File: src/rtl/b_sched_pkg.sv
// Shared constants, burst-length helpers and FSM state type for the B RAM scheduler.
package b_sched_pkg;

  localparam int unsigned MAX_LAYER  = 8;
  localparam int unsigned WIDE_LAYER = 6;
  localparam int unsigned LAYER_W    = 5;

  typedef enum logic {IDLE, BURST} burst_state_e;

  // Layers above WIDE_LAYER double their beat count per extra layer.
  function automatic int unsigned beats(logic [LAYER_W-1:0] layer);
    if (32'(layer) <= WIDE_LAYER) return 32'd1;
    return 32'd1 << (32'(layer) - WIDE_LAYER);
  endfunction

  function automatic logic legal(logic [LAYER_W-1:0] layer);
    return (layer != '0) && (32'(layer) <= MAX_LAYER);
  endfunction

endpackage

File: src/rtl/b_ram_scheduler_if.sv
// Request/ack handshakes and RAM drive signals of the B RAM scheduler.
interface b_ram_scheduler_if #(
  parameter int unsigned ADDR_W = 9,
  parameter int unsigned CNT_W  = 6
);
  import b_sched_pkg::*;

  logic               wr_req;
  logic [LAYER_W-1:0] wr_layer;
  logic [ADDR_W-1:0]  wr_node;
  logic               wr_ack;
  logic               wr_beat;
  logic               wr_done;
  logic               rd_req;
  logic [LAYER_W-1:0] rd_layer;
  logic [ADDR_W-1:0]  rd_node;
  logic               rd_ack;
  logic               rd_valid;
  logic               rd_last;
  logic               req_err;
  logic               w_en;
  logic               r_en;
  logic [LAYER_W-1:0] layer_w;
  logic [LAYER_W-1:0] layer_r;
  logic [ADDR_W-1:0]  w_address;
  logic [ADDR_W-1:0]  r_address;
  logic [CNT_W-1:0]   cnta;
  logic [CNT_W-1:0]   cntb;

  modport master (
    output wr_req, wr_layer, wr_node, rd_req, rd_layer, rd_node,
    input  wr_ack, wr_beat, wr_done, rd_ack, rd_valid, rd_last, req_err,
    input  w_en, r_en, layer_w, layer_r, w_address, r_address, cnta, cntb
  );

  modport slave (
    input  wr_req, wr_layer, wr_node, rd_req, rd_layer, rd_node,
    output wr_ack, wr_beat, wr_done, rd_ack, rd_valid, rd_last, req_err,
    output w_en, r_en, layer_w, layer_r, w_address, r_address, cnta, cntb
  );

endinterface

File: src/rtl/b_burst_seq.sv
// Generic request -> multi-beat burst sequencer; one instance per RAM port.
module b_burst_seq
  import b_sched_pkg::*;
#(
  parameter int unsigned ADDR_W = 9,
  parameter int unsigned CNT_W  = 6
) (
  input  logic               clk,
  input  logic               rst_n,
  input  logic               allow_i,
  input  logic               req_i,
  input  logic [LAYER_W-1:0] layer_i,
  input  logic [ADDR_W-1:0]  node_i,
  output logic               take_o,
  output logic               ack_o,
  output logic               en_o,
  output logic               done_o,
  output logic [LAYER_W-1:0] layer_o,
  output logic [ADDR_W-1:0]  addr_o,
  output logic [CNT_W-1:0]   cnt_o
);

  burst_state_e       state_q, state_d;
  logic               ack_q, ack_d;
  logic               pend_q, pend_d;
  logic               done_q, done_d;
  logic [LAYER_W-1:0] lat_layer_q, lat_layer_d;
  logic [ADDR_W-1:0]  lat_node_q, lat_node_d;
  logic [LAYER_W-1:0] layer_q, layer_d;
  logic [ADDR_W-1:0]  addr_q, addr_d;
  logic [CNT_W-1:0]   cnt_q, cnt_d;
  logic               take;

  always_comb begin
    state_d     = IDLE;
    done_d      = 1'b0;
    layer_d     = '0;
    addr_d      = '0;
    cnt_d       = '0;
    ack_d       = 1'b0;
    pend_d      = 1'b0;
    lat_layer_d = lat_layer_q;
    lat_node_d  = lat_node_q;
    take        = 1'b0;

    if (pend_q) begin
      state_d = BURST;
      layer_d = lat_layer_q;
      addr_d  = lat_node_q;
      done_d  = (beats(lat_layer_q) == 32'd1);
    end else if (state_q == BURST && !done_q) begin
      state_d = BURST;
      layer_d = layer_q;
      addr_d  = addr_q;
      cnt_d   = cnt_q + CNT_W'(1);
      done_d  = (32'(cnt_q) + 32'd2 == beats(layer_q));
    end

    // A new request may be acked while the final beat goes out, so bursts chain without a gap.
    // ack_q high means the requester is still presenting the request just accepted.
    take = req_i && !ack_q && allow_i && (state_d == IDLE || done_d);
    if (take) begin
      ack_d = 1'b1;
      if (legal(layer_i)) begin
        pend_d      = 1'b1;
        lat_layer_d = layer_i;
        lat_node_d  = node_i;
      end
    end
  end

  always_ff @(posedge clk or negedge rst_n) begin
    if (!rst_n) begin
      state_q     <= IDLE;
      ack_q       <= 1'b0;
      pend_q      <= 1'b0;
      done_q      <= 1'b0;
      lat_layer_q <= '0;
      lat_node_q  <= '0;
      layer_q     <= '0;
      addr_q      <= '0;
      cnt_q       <= '0;
    end else begin
      state_q     <= state_d;
      ack_q       <= ack_d;
      pend_q      <= pend_d;
      done_q      <= done_d;
      lat_layer_q <= lat_layer_d;
      lat_node_q  <= lat_node_d;
      layer_q     <= layer_d;
      addr_q      <= addr_d;
      cnt_q       <= cnt_d;
    end
  end

  assign take_o  = take;
  assign ack_o   = ack_q;
  assign en_o    = (state_q == BURST);
  assign done_o  = done_q;
  assign layer_o = layer_q;
  assign addr_o  = addr_q;
  assign cnt_o   = cnt_q;

endmodule

File: src/rtl/b_ram_scheduler.sv
// B RAM scheduler: write and read burst sequencers with a read-after-write hazard guard.
module b_ram_scheduler
  import b_sched_pkg::*;
#(
  parameter int unsigned ADDR_W = 9,
  parameter int unsigned CNT_W  = 6
) (
  input logic               clk,
  input logic               rst_n,
  b_ram_scheduler_if.slave  bus
);

  logic               wr_take, rd_take, rd_allow, rd_done;
  logic               wr_new, hz_retire, hit_new, hit_held;
  logic               hz_q, pend_q;
  logic [LAYER_W-1:0] hz_layer_q;
  logic [ADDR_W-1:0]  hz_node_q;
  logic               req_err_q, rd_valid_q, rd_last_q;

  assign wr_new    = wr_take && legal(bus.wr_layer);
  // The held write stops blocking on its last beat unless a newer write was acked meanwhile.
  assign hz_retire = bus.wr_done && !pend_q;
  assign hit_new   = wr_new && (bus.rd_layer == bus.wr_layer) && (bus.rd_node == bus.wr_node);
  assign hit_held  = hz_q && !hz_retire && (bus.rd_layer == hz_layer_q) &&
                     (bus.rd_node == hz_node_q);
  assign rd_allow  = !(hit_new || hit_held);

  b_burst_seq #(
    .ADDR_W (ADDR_W),
    .CNT_W  (CNT_W)
  ) u_wr_seq (
    .clk     (clk),
    .rst_n   (rst_n),
    .allow_i (1'b1),
    .req_i   (bus.wr_req),
    .layer_i (bus.wr_layer),
    .node_i  (bus.wr_node),
    .take_o  (wr_take),
    .ack_o   (bus.wr_ack),
    .en_o    (bus.w_en),
    .done_o  (bus.wr_done),
    .layer_o (bus.layer_w),
    .addr_o  (bus.w_address),
    .cnt_o   (bus.cnta)
  );

  b_burst_seq #(
    .ADDR_W (ADDR_W),
    .CNT_W  (CNT_W)
  ) u_rd_seq (
    .clk     (clk),
    .rst_n   (rst_n),
    .allow_i (rd_allow),
    .req_i   (bus.rd_req),
    .layer_i (bus.rd_layer),
    .node_i  (bus.rd_node),
    .take_o  (rd_take),
    .ack_o   (bus.rd_ack),
    .en_o    (bus.r_en),
    .done_o  (rd_done),
    .layer_o (bus.layer_r),
    .addr_o  (bus.r_address),
    .cnt_o   (bus.cntb)
  );

  always_ff @(posedge clk or negedge rst_n) begin
    if (!rst_n) begin
      hz_q       <= 1'b0;
      hz_layer_q <= '0;
      hz_node_q  <= '0;
      pend_q     <= 1'b0;
      req_err_q  <= 1'b0;
      rd_valid_q <= 1'b0;
      rd_last_q  <= 1'b0;
    end else begin
      if (wr_new) begin
        hz_q       <= 1'b1;
        hz_layer_q <= bus.wr_layer;
        hz_node_q  <= bus.wr_node;
      end else if (hz_retire) begin
        hz_q <= 1'b0;
      end
      pend_q     <= wr_new;
      req_err_q  <= (wr_take && !legal(bus.wr_layer)) || (rd_take && !legal(bus.rd_layer));
      rd_valid_q <= bus.r_en;
      rd_last_q  <= bus.r_en && rd_done;
    end
  end

  assign bus.wr_beat  = bus.w_en;
  assign bus.req_err  = req_err_q;
  assign bus.rd_valid = rd_valid_q;
  assign bus.rd_last  = rd_last_q;

endmodule

File: src/flat_wrapper.sv
// flat-port wrapper written by rule: the top's interface ports become plain ports
module b_ram_scheduler_flat import b_sched_pkg::*;
#(
  parameter int unsigned ADDR_W = 9,
  parameter int unsigned CNT_W  = 6
)
  (clk, rst_n, bus_wr_req, bus_wr_layer, bus_wr_node, bus_rd_req, bus_rd_layer, bus_rd_node, bus_wr_ack, bus_wr_beat, bus_wr_done, bus_rd_ack, bus_rd_valid, bus_rd_last, bus_req_err, bus_w_en, bus_r_en, bus_layer_w, bus_layer_r, bus_w_address, bus_r_address, bus_cnta, bus_cntb);
  b_ram_scheduler_if #(.ADDR_W(ADDR_W), .CNT_W(CNT_W)) bus_i ();
  input logic clk;
  input logic rst_n;
  input wire logic [$bits(bus_i.wr_req)-1:0] bus_wr_req;
  input wire logic [$bits(bus_i.wr_layer)-1:0] bus_wr_layer;
  input wire logic [$bits(bus_i.wr_node)-1:0] bus_wr_node;
  input wire logic [$bits(bus_i.rd_req)-1:0] bus_rd_req;
  input wire logic [$bits(bus_i.rd_layer)-1:0] bus_rd_layer;
  input wire logic [$bits(bus_i.rd_node)-1:0] bus_rd_node;
  output wire logic [$bits(bus_i.wr_ack)-1:0] bus_wr_ack;
  output wire logic [$bits(bus_i.wr_beat)-1:0] bus_wr_beat;
  output wire logic [$bits(bus_i.wr_done)-1:0] bus_wr_done;
  output wire logic [$bits(bus_i.rd_ack)-1:0] bus_rd_ack;
  output wire logic [$bits(bus_i.rd_valid)-1:0] bus_rd_valid;
  output wire logic [$bits(bus_i.rd_last)-1:0] bus_rd_last;
  output wire logic [$bits(bus_i.req_err)-1:0] bus_req_err;
  output wire logic [$bits(bus_i.w_en)-1:0] bus_w_en;
  output wire logic [$bits(bus_i.r_en)-1:0] bus_r_en;
  output wire logic [$bits(bus_i.layer_w)-1:0] bus_layer_w;
  output wire logic [$bits(bus_i.layer_r)-1:0] bus_layer_r;
  output wire logic [$bits(bus_i.w_address)-1:0] bus_w_address;
  output wire logic [$bits(bus_i.r_address)-1:0] bus_r_address;
  output wire logic [$bits(bus_i.cnta)-1:0] bus_cnta;
  output wire logic [$bits(bus_i.cntb)-1:0] bus_cntb;
  assign bus_i.wr_req = bus_wr_req;
  assign bus_i.wr_layer = bus_wr_layer;
  assign bus_i.wr_node = bus_wr_node;
  assign bus_i.rd_req = bus_rd_req;
  assign bus_i.rd_layer = bus_rd_layer;
  assign bus_i.rd_node = bus_rd_node;
  assign bus_wr_ack = bus_i.wr_ack;
  assign bus_wr_beat = bus_i.wr_beat;
  assign bus_wr_done = bus_i.wr_done;
  assign bus_rd_ack = bus_i.rd_ack;
  assign bus_rd_valid = bus_i.rd_valid;
  assign bus_rd_last = bus_i.rd_last;
  assign bus_req_err = bus_i.req_err;
  assign bus_w_en = bus_i.w_en;
  assign bus_r_en = bus_i.r_en;
  assign bus_layer_w = bus_i.layer_w;
  assign bus_layer_r = bus_i.layer_r;
  assign bus_w_address = bus_i.w_address;
  assign bus_r_address = bus_i.r_address;
  assign bus_cnta = bus_i.cnta;
  assign bus_cntb = bus_i.cntb;
  b_ram_scheduler #(.ADDR_W(ADDR_W), .CNT_W(CNT_W)) u_core (.clk(clk), .rst_n(rst_n), .bus(bus_i));
endmodule
File: config.mk
export PLATFORM = asap7
export DESIGN_NAME = b_ram_scheduler_flat
export DESIGN_NICKNAME = d
export VERILOG_FILES = /design/src/rtl/b_sched_pkg.sv /design/src/rtl/b_ram_scheduler_if.sv /design/src/rtl/b_burst_seq.sv /design/src/rtl/b_ram_scheduler.sv /design/src/flat_wrapper.sv
export SDC_FILE = /design/constraint.sdc
export NUM_CORES = 1
export LEC_CHECK = 0
export ABC_AREA = 1
export BUFFER_PORTS_ARGS = -buffer_cell BUFx3_ASAP7_75t_R
export CAP_MARGIN = 20
export CORE_MARGIN = 1
export CORE_UTILIZATION = 55
export CORNER = WC
export DETAILED_ROUTE_END_ITERATION = 8
export PLACE_DENSITY_LB_ADDON = 0.25
export SLEW_MARGIN = 20
export SYNTH_ARGS = -nofsm -noshare
export SYNTH_HDL_FRONTEND = slang
export SYNTH_SLANG_ARGS = --single-unit
File: constraint.sdc
# times in ps, capacitances in fF
create_clock -name clk -period 790 [get_ports clk]
set_input_delay 79 -clock clk [delete_from_list [all_inputs] [get_ports clk]]
set_output_delay 79 -clock clk [all_outputs]
set_load 5 [all_outputs]
[Word-level counts from Yosys, hierarchy flattened]
Cells that the tools add are included.
Storage, ports and cells
  register bits: 95
  output and inout bits: 49
  logic and storage cells: 144
Operators by class
  add/sub/neg operators: 8
  order comparisons: 6
  equality and inequality tests: 10
  shift operators: 4
  multiplexer cells: 52
  bitwise logic cells: 2
  reductions and logical operators: 37
Operators by type and width (count)
  $mux 32: 10
  $shl 1x32->32 const A: 4
  $eq 32x1->1 const B: 2
  $eq 7x32->1: 2
  $mux 9: 4
  $mux 1: 30
  $mux 6: 4
  $sub 5x3->6 const B: 4
  $le 5x3->1 const B: 4
  $mux 5: 4
  $logic_and 1x1->1: 19
  $eq 9x9->1: 2
  $add 6x2->7 const B: 2
  $add 6x1->6 const B: 2
  $eq 5x5->1: 2
  $le 5x4->1 const B: 2
  $reduce_bool 5->1: 2
  $logic_not 1->1: 9
  $logic_or 1x1->1: 4
  $ne 2x2->1 const B: 2
  $reduce_and 2->1: 2
  $not 1->1: 2
  $reduce_bool 2->1: 1

[Depth between registers and ports, before layout]
Gate-level depths: netlist (run 1).
  depth after elaboration: 21
  depth in mapped cells: 16
  mapped depth without buffers: 15

[Modules after synthesis]
From an unflattened synthesis (run 1), not the netlist that was laid out.
Unflattened totals
  cells, all modules: 616
  area total of the unflattened synthesis: 90.571 um^2
By module, submodules not included
  b_burst_seq: times used 2, cells each 242, area each 35.269 um^2, seq. area each 14.405 um^2
  b_ram_scheduler: times used 1, cells each 132, area each 20.033 um^2, seq. area each 7.203 um^2

[Worst setup path before layout (run 1)]
Ideal clock, no wire load.
  path kind: reg2reg
  from: register u_core.u_wr_seq.cnt_q[2], in the netlist u_core.u_wr_seq.cnt_o[2]
  to: register u_core.u_rd_seq.lat_layer_q[0]
  library setup time: 36.0 ps
  arrival time: 576.9 ps
  required time: 754.0 ps
  setup slack: 177.1 ps
  cell stages (with the launch flop): 15
  path buffers: 1
  cells stage by stage: DFFASRHQNx1 > INVx1 > NAND2x1 > OAI21x1 > NAND2x1 > NOR2x1 > NOR3x1 > NAND3x1 > OAI21x1 > OAI21x1 > NOR2x1 > AOI21x1 > BUFx12f > NAND3x2 > NAND2x2
On the way
  cells in the longest elaborated chain, start to end: 14
Ends and longest elaborated chain
  start: declaration: line b_burst_seq.sv:31  | logic [CNT_W-1:0] cnt_q, cnt_d;
  start signal: assignment: line b_burst_seq.sv:92  | cnt_q <= cnt_d;
  $add 6x2->7: line b_burst_seq.sv:56  | done_d = (32'(cnt_q) + 32'd2 == beats(layer_q));
  $eq 7x32->1: line b_burst_seq.sv:56
  $mux 1: line b_burst_seq.sv:51  | end else if (state_q == BURST && !done_q) begin
  $mux 1: line b_burst_seq.sv:46  | if (pend_q) begin
  via u_core.u_wr_seq.done_d: line b_burst_seq.sv:26  | logic done_q, done_d;
  $logic_or 1x1->1: line b_burst_seq.sv:61  | take = req_i && !ack_q && allow_i && (state_d == IDLE || done_d);
  $logic_and 1x1->1: line b_burst_seq.sv:61
  $logic_and 1x1->1: line b_ram_scheduler.sv:20  | assign wr_new = wr_take && legal(bus.wr_layer);
  $logic_and 1x1->1 (2 in series): line b_ram_scheduler.sv:23  | assign hit_new = wr_new && (bus.rd_layer == bus.wr_layer) && (bus.rd_node == bus.wr_node);
  $logic_or 1x1->1: line b_ram_scheduler.sv:26  | assign rd_allow = !(hit_new || hit_held);
  $logic_not 1->1: line b_ram_scheduler.sv:26
  $logic_and 1x1->1 (2 in series): line b_burst_seq.sv:61
  via u_core.rd_take: line b_ram_scheduler.sv:13  | logic wr_take, rd_take, rd_allow, rd_done;
  $reduce_and 2->1 (no line)
  end signal: assignment: line b_burst_seq.sv:88  | lat_layer_q <= lat_layer_d;
  end: declaration: line b_burst_seq.sv:27  | logic [LAYER_W-1:0] lat_layer_q, lat_layer_d;
The timed path passes the listed nets, and every way through them passes these cells.
A chain may end at the register's enable or synchronous reset.

[Worst setup path in the final report (run 1)]
  from: register u_core.u_wr_seq.layer_q[2], in the netlist u_core.u_wr_seq.layer_o[2]
  to: register u_core.u_rd_seq.lat_node_q[6]
On the way
  cells in the longest elaborated chain, start to end: 20
  elaborated cells on any way between the ends: 23
  classes of those cells: 1 x add/sub; 1 x order compare; 1 x eq/ne; 1 x shift; 9 x mux; 10 x reduce/logical
Ends and longest elaborated chain
  start: declaration: line b_burst_seq.sv:29  | logic [LAYER_W-1:0] layer_q, layer_d;
  start signal: assignment: line b_burst_seq.sv:90  | layer_q <= layer_d;
  $le 5x3->1: line b_sched_pkg.sv:12  | if (32'(layer) <= WIDE_LAYER) return 32'd1;
  $mux 1: line b_sched_pkg.sv:12
  $mux 1: line b_burst_seq.sv:51
  $mux 1: line b_burst_seq.sv:46
  $mux 32 (*): line b_sched_pkg.sv:13  | return 32'd1 << (32'(layer) - WIDE_LAYER);
  $mux 32 (*): line b_burst_seq.sv:51
  $mux 32 (*): line b_burst_seq.sv:46
  $eq 7x32->1 (*): line b_burst_seq.sv:56
  [2 not listed]
  $logic_or 1x1->1 (*): line b_burst_seq.sv:61
  $logic_and 1x1->1 (*): line b_burst_seq.sv:61
  $logic_and 1x1->1 (*): line b_ram_scheduler.sv:20
  $logic_and 1x1->1 (*) (2 in series): line b_ram_scheduler.sv:23
  $logic_or 1x1->1 (*): line b_ram_scheduler.sv:26
  $logic_not 1->1 (*): line b_ram_scheduler.sv:26
  $logic_and 1x1->1 (*) (2 in series): line b_burst_seq.sv:61
  $reduce_and 2->1 (no line) (*)
  end signal: assignment: line b_burst_seq.sv:89  | lat_node_q <= lat_node_d;
  end: declaration: line b_burst_seq.sv:28  | logic [ADDR_W-1:0] lat_node_q, lat_node_d;
Every way passes the cells marked *; elsewhere a longest branch is shown, timed or not. The select of a mux whose other input is x is not followed.

==> out/qor.csv, run 1 <==
metric,value,unit
grt_max_degree,52,
maxSlewHeadroom,31.2,%
cts_max_level,3,
synth_comb_area_leader,simple AND/OR/NAND/NOR gates,
crit_fanout,14,
layout_min_cycle_time,652,ps
grt_pass1_vias,4619,
antenna_left,0,
worst_setup_path_start_kind,flip-flop,
seq_area,30.3,sq um
die_h,13.5,um
syn_avg_cell_area,0.148,sq um
clk_latency,95,ps
path_cells,NOR2x2 -> INVx2 -> AO21x2 -> NAND2x1 -> XNOR2x2 -> NOR3x1 -> AOI21x1 -> AOI21x1 -> NAND2x1 -> OAI21x1 -> OAI21x1 -> NAND2x2,
rsz0062_at_grt,no,
critPathCaptureType,flip-flop,
final_core_util,67.2,%
place_congestion,0.546,
finalHoldViolations,0,
setup_viol,0,
synthXorXnorAreaFrac,8.02,%
clk_path_buf_depth,2,
fill_cells,683,
path_class,reg2reg,
row_count,42,
synth_compound_area_share,17.0,%
drt_iter0_markers,136,
vias,4695,
synthSimpleGateAreaFrac,24.8,%
finalWirelength,1300,um
slowest_delay,136,ps
remaining_drc_errors,0,
mostFrequentLayoutCells,"81 x BUFx3, 80 x DFFASRHQNx1, 80 x TIEHIx1",
track_usage,9.33,%
p_leak,882,nW
maxCapViolCount,0,
viasPerCell,6.32,
peakVddDrop,1670,uV
synth.yosys.warnings,1,
hp-class,in2reg,
status,"finished, final reports clean",
design_area,86.9,sq um
p_per_area,4620,nW/um^2
place_area,84.3,sq um
synth-seq-cells,80,
drv_slew,0,
nets,686,
clock-skew-final,6.86,ps
numCtsBuffers,9,
ioPinCount,81,
core_area,129,sq um
die_area,181,sq um
multi_input_area,36.1,sq um
final_common_cell,BUFx3,
required,856,ps
wl_per_cell,1.75,um
syn2layout_area_growth,20.0,%
syn_inst,489,
root_buffer,BUFx4,
reg2reg_setup_slack,138,ps
max_freq,1530,MHz
ys_types,38,
synthArstFlopShare,100,%
cts_sinks,80,
portBuffers,80,
crit_buf_inv,1,
start_util,56.0,%
cp.arrival,718,ps
seq_area_frac_synth,41.9,%
clk_pin_slew,40,ps
grt_first_pass_wirelength,2160,um
dp_hpwl,1040,um
overflow,0,
cts_tree,done,
synth_area,72.4,sq um
path_delay_family,compound AO/OA/AOI/OAI gates,
worstMarginPinSlew,220,ps
first_pass_iters,2,
fp.dieW,13.5,um
setup_tns,0,ps
timing.final.crit_share,82.5,%
synth_fa_ha_area_share,0,%
ys.flop_type,DFFASRHQNx1,
critical_path.slowest_cell,DFFASRHQNx1,
antenna_cells,0,
drive_gt1_share,31.3,%
synthesized netlist by cell type, drive strengths merged, types with 13 or more instances:
library cell,n,share of area (%)
AO21,22,2.7
AO22,20,3.6
BUF,17,2.3
AND3,13,1.6
AND2,14,1.8
XOR2,20,4.5
XNOR2,16,3.6
OAI21,28,4.5
DFFASRHQN,80,42
NAND2,38,5.4
AOI21,17,2.7
NOR2,46,5.7
INV,93,6.0
NAND3,22,6.5
kinds of logic after synthesis:
group                  count (synthesis)
AO/OA/AOI/OAI                        107
XOR/XNOR                              36
buffers and inverters                110
flip-flops                            80
other                                  1
AND/OR/NAND/NOR                      155
routing by layer:
metal / global-route usage (%) / wire length [um] / up-vias
M1: - / - / 1809
M2: 21.0 / 481 / 2596
M3: 18.6 / 646 / 244
M4: 3.42 / 133 / 46
M5: 2.82 / 36 / 0
M6: 0 / 0 / 0
M7: 0 / 0 / -
final cells by class:
type,count,share of cell area [%]
inverters,93,4.99
clock buffers,11,1.49
multi-input cells,298,41.5
repair buffers,92,9.48
well taps,84,2.82
tie cells,80,4.03
clock inverters,5,0.755
flip-flops and latches,80,34.9
flip-flops by register name (all words and copies together) (netlist names), 5 cells and up:
register                     cells
u_core.u_wr_seq.cnt_o            6
u_core.u_rd_seq.lat_layer_q      5
u_core.u_wr_seq.addr_o           9
u_core.u_rd_seq.lat_node_q       9
u_core.u_wr_seq.lat_layer_q      5
u_core.u_rd_seq.cnt_o            6
u_core.u_wr_seq.layer_o          5
u_core.u_rd_seq.addr_o           9
u_core.u_rd_seq.layer_o          5
u_core.u_wr_seq.lat_node_q       9
worst reg2reg max path, stage delays in order (launching register included):
cell and delay [ps]:
DFFASRHQNx1 136, NOR2x2 37, INVx2 28, AO21x2 51
NAND2x1 36, XNOR2x2 63, NOR3x1 24, AOI21x1 18
AOI21x1 29, NAND2x1 20, OAI21x1 104, OAI21x1 51
NAND2x2 28
final timing paths:
kind / start / to / cells after the start
max: u_core.u_wr_seq.layer_o[2]$_DFFE_PN0P_ / u_core.u_rd_seq.lat_node_q[6]$_DFFE_PN0P_ / 12
min: bus_wr_node[1] / u_core.u_wr_seq.lat_node_q[1]$_DFFE_PN0P_ / 2
max reg2reg: u_core.u_wr_seq.layer_o[2]$_DFFE_PN0P_ / u_core.u_rd_seq.lat_node_q[6]$_DFFE_PN0P_ / 12
min reg2reg: u_core.u_wr_seq.addr_o[0]$_DFFE_PN0P_ / u_core.u_wr_seq.addr_o[0]$_DFFE_PN0P_ / 1
max in group asynchronous: rst_n / u_core.u_rd_seq.cnt_o[2]$_DFF_PN0_ / 4
min in group asynchronous: rst_n / u_core.u_wr_seq.addr_o[7]$_DFFE_PN0P_ / 3
metrics by stage:
stage / cells / setup WS [ps] / power, mW / hold slack [ps]
finish: 743 / 138 / 0.401 / 7.63
floorplan: 568 / 177 / 0.307 / 50.8
CTS: 739 / 138 / 0.402 / 5.86
global placement: 723 / 152 / 0.340 / 84.4
global route: 743 / 113 / 0.418 / 0.960
detailed placement: 723 / 142 / 0.343 / 84.3
where the power goes:
group / internal, mW / switching [mW]
clock: 0.0263 / 0.0343
sequential: 0.117 / 0.0250
combinational: 0.0811 / 0.117
what timing repair did:
action                                 in CTS  in global routing
endpoints found under the hold margin       0                 13
hold buffers                                0                  2
setup buffers                               0                  0
gates resized for setup                     0                  0
(Power assumes the default switching activity.)
==> inputs of run 2 (changes only) <==
CORE_UTILIZATION = 53   (was 55)
clock period = 530 ps   (was 790 ps; I/O delays follow)
==> out/qor.csv, run 2 (synthesis gave the netlist of run 1 again) <==
metric,value,unit,change
status,"complete, but fails checks",,
violations,setup timing,,
die_h,13.7,um,+1.6%
overflow,0,,unchanged
grt_max_degree,49,,-5.8%
ioPinCount,81,,unchanged
path_cells,INVx3 -> NOR2x1 -> NAND2x1 -> INVx1 -> NAND2x1 -> NAND2x1 -> NOR3x1 -> NAND3x1 -> OAI21x1 -> OAI21x1 -> NOR2x1 -> AOI21x1 -> BUFx10 -> NAND2x1 -> AND2x2,,
wl_per_cell,1.74,um,-0.62%
finalHoldViolations,0,,unchanged
r2r.worst_path.cells,15,,+3
finalWirelength,1450,um,+12%
track_usage,9.71,%,+0.38 points
setup_ws,-33.4,ps,-172 ps
worst_setup_path_start_kind,flip-flop,,
rsz0062_at_grt,yes,,
regToRegStartpoint,u_core.u_wr_seq.layer_o[4]$_DFFE_PN0P_,,
path_class,reg2reg,,
critPathCaptureType,flip-flop,,
peakVddDrop,2440,uV,+46%
whs_endpoint,u_core.u_wr_seq.lat_node_q[2]$_DFFE_PN0P_,,
syn2layout_area_growth,30.9,%,
grt_first_pass_wirelength,2390,um,+10%
setup_tns,-678,ps,-678 ps
holdWs,13.3,ps,+5.63 ps
slowest_delay,124,ps,-11 ps
timing.final.crit_share,106,%,+24 points
reg2reg_setup_slack,-33,ps,-172 ps
first_pass_iters,4,,+2
fp.dieW,13.7,um,+1.6%
setup_viol,29,,+29
antenna_left,0,,unchanged
cts_max_level,3,,unchanged
max_freq,1770,MHz,+16%
critical_path.slowest_cell,DFFASRHQNx1,,
hp-class,in2reg,,
remaining_drc_errors,0,,unchanged
cp.arrival,629,ps,-90 ps
maxCapViolCount,0,,unchanged
place_congestion,0.533,,-2.5%
portBuffers,80,,unchanged
clock-skew-final,5.87,ps,-0.993 ps
clk_path_buf_depth,2,,unchanged
final_core_util,72.0,%,+4.7 points
start_util,55.0,%,-1.0 points
mostFrequentLayoutCells,"87 x BUFx2, 85 x BUFx3, 80 x DFFASRHQNx1, 80 x TIEHIx1, 76 x INVx1",,
dp_cells,780,,+7.9%
row_count,42,,unchanged
drv_slew,0,,unchanged
core_area,132,sq um,+1.9%
antenna_cells,0,,unchanged
cts_tree,done,,
worstMarginPinSlew,125,ps,-95.6 ps
grt_pass1_vias,5024,,+8.8%
p_per_area,6720,nW/um^2,+45%
final_common_cell,BUFx2,,
vias,5153,,+9.8%
maxSlewHeadroom,61.1,%,+30 points
required,595,ps,-261 ps
cts_sinks,80,,unchanged
worst_path_most_repeated_cell,NAND2x1,,
layout_min_cycle_time,563,ps,-88.2 ps
hold_start,bus_wr_node[2],,
drt_iter0_markers,93,,-32%
p_leak,1060,nW,+21%
drive_gt1_share,40.3,%,+9.0 points
nets,780,,+14%
numCtsBuffers,9,,unchanged
clk_pin_slew,35,ps,-4 ps
dp_hpwl,1120,um,+7.5%
total_power,0.637,mW,+59%
fin_cells,834,,+12%
root_buffer,BUFx4,,
crit_fanout,7,,-7
min_path_cells,3,,+1
r2r-end,u_core.u_rd_seq.lat_layer_q[4]$_DFFE_PN0P_,,
clk_latency,92,ps,-3 ps
viasPerCell,6.18,,-2.2%
die_area,187,sq um,+3.2%
-- run 2: cell types whose count changed in the layout (fill, tap and decap cells not counted), moves of 2 or more --
| cell | delta |
|---|---|
| BUFx2 | +78 |
| BUFx10 | +2 |
| NOR2x1 | -2 |
| NOR2x2 | +2 |
| BUFx6f | +13 |
| BUFx3 | +4 |
-- run 2: metrics by stage --
step / setup WS [ps] / cell area, sq um
finish: -33.4 / 94.7
global route: -55.5 / 94.7
CTS: -34.5 / 94.0
detailed placement: -40.1 / 89.2
global placement: -30.6 / 89.2
floorplan: -68.2 / 76.0
-- run 2: critical path: cells and delay by family, from the launching register on --
| kind | cells | cell delay (ps) |
|---|---|---|
| compound gates | 3 | 79 |
| buf+inv | 3 | 104 |
| simple gates | 9 | 227 |
| flops | 1 | 124 |
-- run 2: how the worst max path moves through the flow --
stage                                                 startpoint  cells after the start  slack, ps                                          to
after CTS                 u_core.u_wr_seq.layer_o[4]$_DFFE_PN0P_                     14        -35  u_core.u_rd_seq.lat_layer_q[4]$_DFFE_PN0P_
after global placement        u_core.u_wr_seq.cnt_o[2]$_DFF_PN0_                     15        -31   u_core.u_rd_seq.lat_node_q[1]$_DFFE_PN0P_
after global routing      u_core.u_wr_seq.layer_o[4]$_DFFE_PN0P_                     15        -56  u_core.u_rd_seq.lat_layer_q[4]$_DFFE_PN0P_
after detailed placement      u_core.u_wr_seq.cnt_o[2]$_DFF_PN0_                     12        -40  u_core.u_rd_seq.lat_layer_q[4]$_DFFE_PN0P_
after floorplan           u_core.u_wr_seq.layer_o[2]$_DFFE_PN0P_                     14        -68  u_core.u_rd_seq.lat_layer_q[0]$_DFFE_PN0P_
final                     u_core.u_wr_seq.layer_o[4]$_DFFE_PN0P_                     15        -33  u_core.u_rd_seq.lat_layer_q[4]$_DFFE_PN0P_
-- run 2: cell type report --
cell class / count / area, sq um
Inverter: 93 / 4.37
Sequential cell: 80 / 30.3
Tie cell: 80 / 3.50
Fill cell: 646 / 36.9
Multi-Input combinational cell: 298 / 36.4
Clock buffer: 13 / 1.47
Tap cell: 84 / 2.45
Timing Repair Buffer: 186 / 16.3
-- run 2: report_power, final --
part           switching (mW)  internal (mW)  leakage [nW]
sequential             0.0270          0.174           164
clock                  0.0447         0.0391          25.2
combinational           0.198          0.153           874
total                   0.270          0.366          1060
-- run 2: repair_timing --
item                                   4_1_cts  5_1_grt
cloned                                       4        0
setup buffers                                6        0
hold buffers                                27        2
endpoints found under the hold margin       38        4
pin swaps                                   16        3
resized for setup                           12        2
setup endpoints to repair                   31       32
-- run 2: per-layer routing --
layer  track usage, %  vias to the layer above  routed length (um)
M1                  -                     1992                   -
M2               21.5                     2810                 516
M3               20.1                      302                 747
M4               2.41                       49                 136
M5               3.43                        0                  48
M6                  0                        0                   0
M7                  0                        -                   0
==> inputs of run 3 (changes only) <==
CORE_UTILIZATION = 45   (was 53)
CTS_BUF_LIST = BUFx4_ASAP7_75t_R BUFx8_ASAP7_75t_R   (was default)
SETUP_SLACK_MARGIN = 20.0   (was default)
==> out/qor.csv, run 3 (synthesis gave the netlist of run 1 again) <==
metric,value,unit,change
status,"complete, but fails checks",,
violations,setup timing,,
cts_sinks,80,,unchanged
multi_input_area,36.6,sq um,+0.76%
timing.final.crit_share,107,%,+0.19 points
required,595,ps,about the same
path_class,reg2reg,,
worstMarginPinSlew,123,ps,-1.72 ps
drive_gt1_share,41.5,%,+1.2 points
swShare,42.9,%,+0.49 points
clk_latency,94,ps,+2 ps
finalWirelength,1490,um,+2.8%
grt_max_degree,68,,+39%
r2r.worst_path.cells,14,,-1
portBuffers,80,,unchanged
die_h,14.7,um,+7.3%
remaining_drc_errors,0,,unchanged
final_core_util,61.0,%,-11 points
layout_min_cycle_time,564,ps,+1.01 ps
r2r-end,u_core.u_rd_seq.lat_node_q[2]$_DFFE_PN0P_,,
crit_buf_inv,3,,unchanged
peakVddDrop,1540,uV,-37%
row_count,46,,+9.5%
maxSlewHeadroom,61.6,%,+0.54 points
fp.dieW,14.7,um,+7.3%
slowest_delay,101,ps,-24 ps
worst_path_most_repeated_cell,NAND2x1,,
dp_cells,788,,+1.0%
rsz0062_at_grt,yes,,
cp.arrival,629,ps,about the same
p_comb_share,55.7,%,+0.5 points
crit_fanout,14,,+7
ioPinCount,81,,unchanged
setup_ws,-34.5,ps,-1.01 ps
cts_tree,done,,
regToRegStartpoint,u_core.u_wr_seq.layer_o[1]$_DFFE_PN0P_,,
path_cells,BUFx3 -> NOR2x2 -> INVx2 -> AO21x2 -> NAND2x1 -> XNOR2x2 -> NOR3x1 -> AOI21x1 -> AOI21x1 -> NAND2x1 -> OAI21x1 -> BUFx6f -> OAI21x1 -> NAND2x1,,
p_sw,0.275,mW,+1.9%
cts_max_level,3,,unchanged
fin_cells,847,,+1.6%
root_buffer,BUFx4,,
vias,5175,,+0.43%
setup_tns,-803,ps,-125 ps
pwr-share-seq,31.3,%,-0.3 points
core_area,157,sq um,+19%
clkPwrFrac,13.0,%,-0.2 points
max_freq,1770,MHz,-0.18%
grt_first_pass_wirelength,2440,um,+2.0%
start_util,46.1,%,-8.9 points
nets,783,,+0.38%
clock-skew-final,6.33,ps,+0.462 ps
p_int,0.365,mW,about the same
reg2reg_setup_slack,-34,ps,about the same
hp-class,in2reg,,
grt_pass1_vias,5020,,-0.080%
final_common_cell,BUFx2,,
antenna_left,0,,unchanged
critical_path.slowest_cell,DFFASRHQNx1,,
finalHoldViolations,0,,unchanged
maxCapViolCount,0,,unchanged
syn2layout_area_growth,32.2,%,
p_leak,1080,nW,+2.0%
overflow,0,,unchanged
hold_start,bus_wr_node[1],,
drt_iter0_markers,91,,-2.2%
path_depth,14,,-1
path_delay_family,compound AO/OA/AOI/OAI gates,,
min_path_cells,3,,unchanged
first_pass_iters,2,,-2
p_per_area,6700,nW/um^2,-0.22%
antenna_cells,0,,unchanged
clk_path_buf_depth,2,,unchanged
wl_per_cell,1.76,um,+1.2%
die_area,216,sq um,+15%
track_usage,8.93,%,-0.78 points
mostFrequentLayoutCells,"87 x BUFx2, 84 x BUFx3, 80 x DFFASRHQNx1, 80 x TIEHIx1, 76 x INVx1",,
critPathCaptureType,flip-flop,,
numCtsBuffers,9,,unchanged
whs_endpoint,u_core.u_wr_seq.lat_node_q[1]$_DFFE_PN0P_,,
worst_setup_path_start_kind,flip-flop,,
seq_area,30.3,sq um,unchanged
setup_viol,29,,unchanged
dp_hpwl,1140,um,+2.3%
place_congestion,0.524,,-1.6%
viasPerCell,6.11,,-1.1%
drv_slew,0,,unchanged
clk_pin_slew,37,ps,about the same
fill_cells,820,,+27%
run 3: cell count changes in the layout (fill, tap and decap cells not counted), sizes merged:
| cell | previous run | this run |
|---|---|---|
| BUF | 199 | 201 |
| INV | 93 | 96 |
run 3: how the worst max path moves through the flow:
| stage | startpoint | endpoint | slack [ps] |
|---|---|---|---|
| floorplan | u_core.u_wr_seq.layer_o[2]$_DFFE_PN0P_ | u_core.u_rd_seq.lat_layer_q[0]$_DFFE_PN0P_ | -68 |
| global placement | u_core.u_wr_seq.layer_o[1]$_DFFE_PN0P_ | u_core.u_rd_seq.lat_node_q[1]$_DFFE_PN0P_ | -31 |
| detailed placement | u_core.u_wr_seq.layer_o[1]$_DFFE_PN0P_ | u_core.u_rd_seq.lat_node_q[2]$_DFFE_PN0P_ | -41 |
| CTS | u_core.u_wr_seq.layer_o[2]$_DFFE_PN0P_ | u_core.u_rd_seq.lat_node_q[2]$_DFFE_PN0P_ | -29 |
| global route | u_core.u_wr_seq.layer_o[4]$_DFFE_PN0P_ | u_core.u_rd_seq.lat_node_q[2]$_DFFE_PN0P_ | -55 |
| finish | u_core.u_wr_seq.layer_o[1]$_DFFE_PN0P_ | u_core.u_rd_seq.lat_node_q[2]$_DFFE_PN0P_ | -34 |
run 3: routing by layer:
metal | vias up | wire length [um] | global-route usage [%]
M3 | 244 | 754 | 18.0
M6 | 0 | 0 | 0
M4 | 53 | 108 | 2.07
M1 | 1999 | - | -
M2 | 2879 | 570 | 20.2
M5 | 0 | 54 | 3.34
M7 | - | 0 | 0
run 3: repair_timing:
item / CTS / global route
pin swaps: 3 / 0
gates cloned: 3 / 0
endpoints found under the hold margin: 26 / 18
setup buffers: 7 / 3
gates resized for setup: 18 / 0
hold buffers: 26 / 3
setup endpoints to repair: 32 / 32
run 3: power by group through the flow:
stage                     Combinational (mW)  Sequential [mW]  Clock, mW
after global routing                   0.375            0.203     0.0888
after floorplan                        0.253            0.207          0
final                                  0.357            0.201     0.0835
after global placement                 0.336            0.204          0
after detailed placement               0.339            0.204          0
after CTS                              0.357            0.201     0.0847
run 3: layout make-up:
cell class	instances	share of cell area, %
Tie cell	80	3.66
Inverter	93	4.56
Timing Repair Buffer	189	17.4
Clock inverter	3	0.229
Clock buffer	12	1.36
Multi-Input combinational cell	298	38.3
Tap cell	92	2.80
Sequential cell	80	31.7
run 3: per-stage QoR:
stage	instance area (sq um)	hold slack [ps]	worst slack (ps)	power, mW
finish	95.7	11.5	-34.5	0.641
global route	95.7	3.50	-54.9	0.667
CTS	94.7	4.66	-28.6	0.642
detailed placement	89.6	83.7	-41.5	0.543
global placement	89.6	83.9	-31.2	0.540
floorplan	76.0	24.8	-68.2	0.460
run 3: worst reg2reg max path, stage by stage, from the launching register on:
cell and delay, ps:
DFFASRHQNx1 101, BUFx3 40, NOR2x2 23, INVx2 22, AO21x2 45, NAND2x1 33, XNOR2x2 62, NOR3x1 25
AOI21x1 22, AOI21x1 26, NAND2x1 21, OAI21x1 24, BUFx6f 41, OAI21x1 27, NAND2x1 26
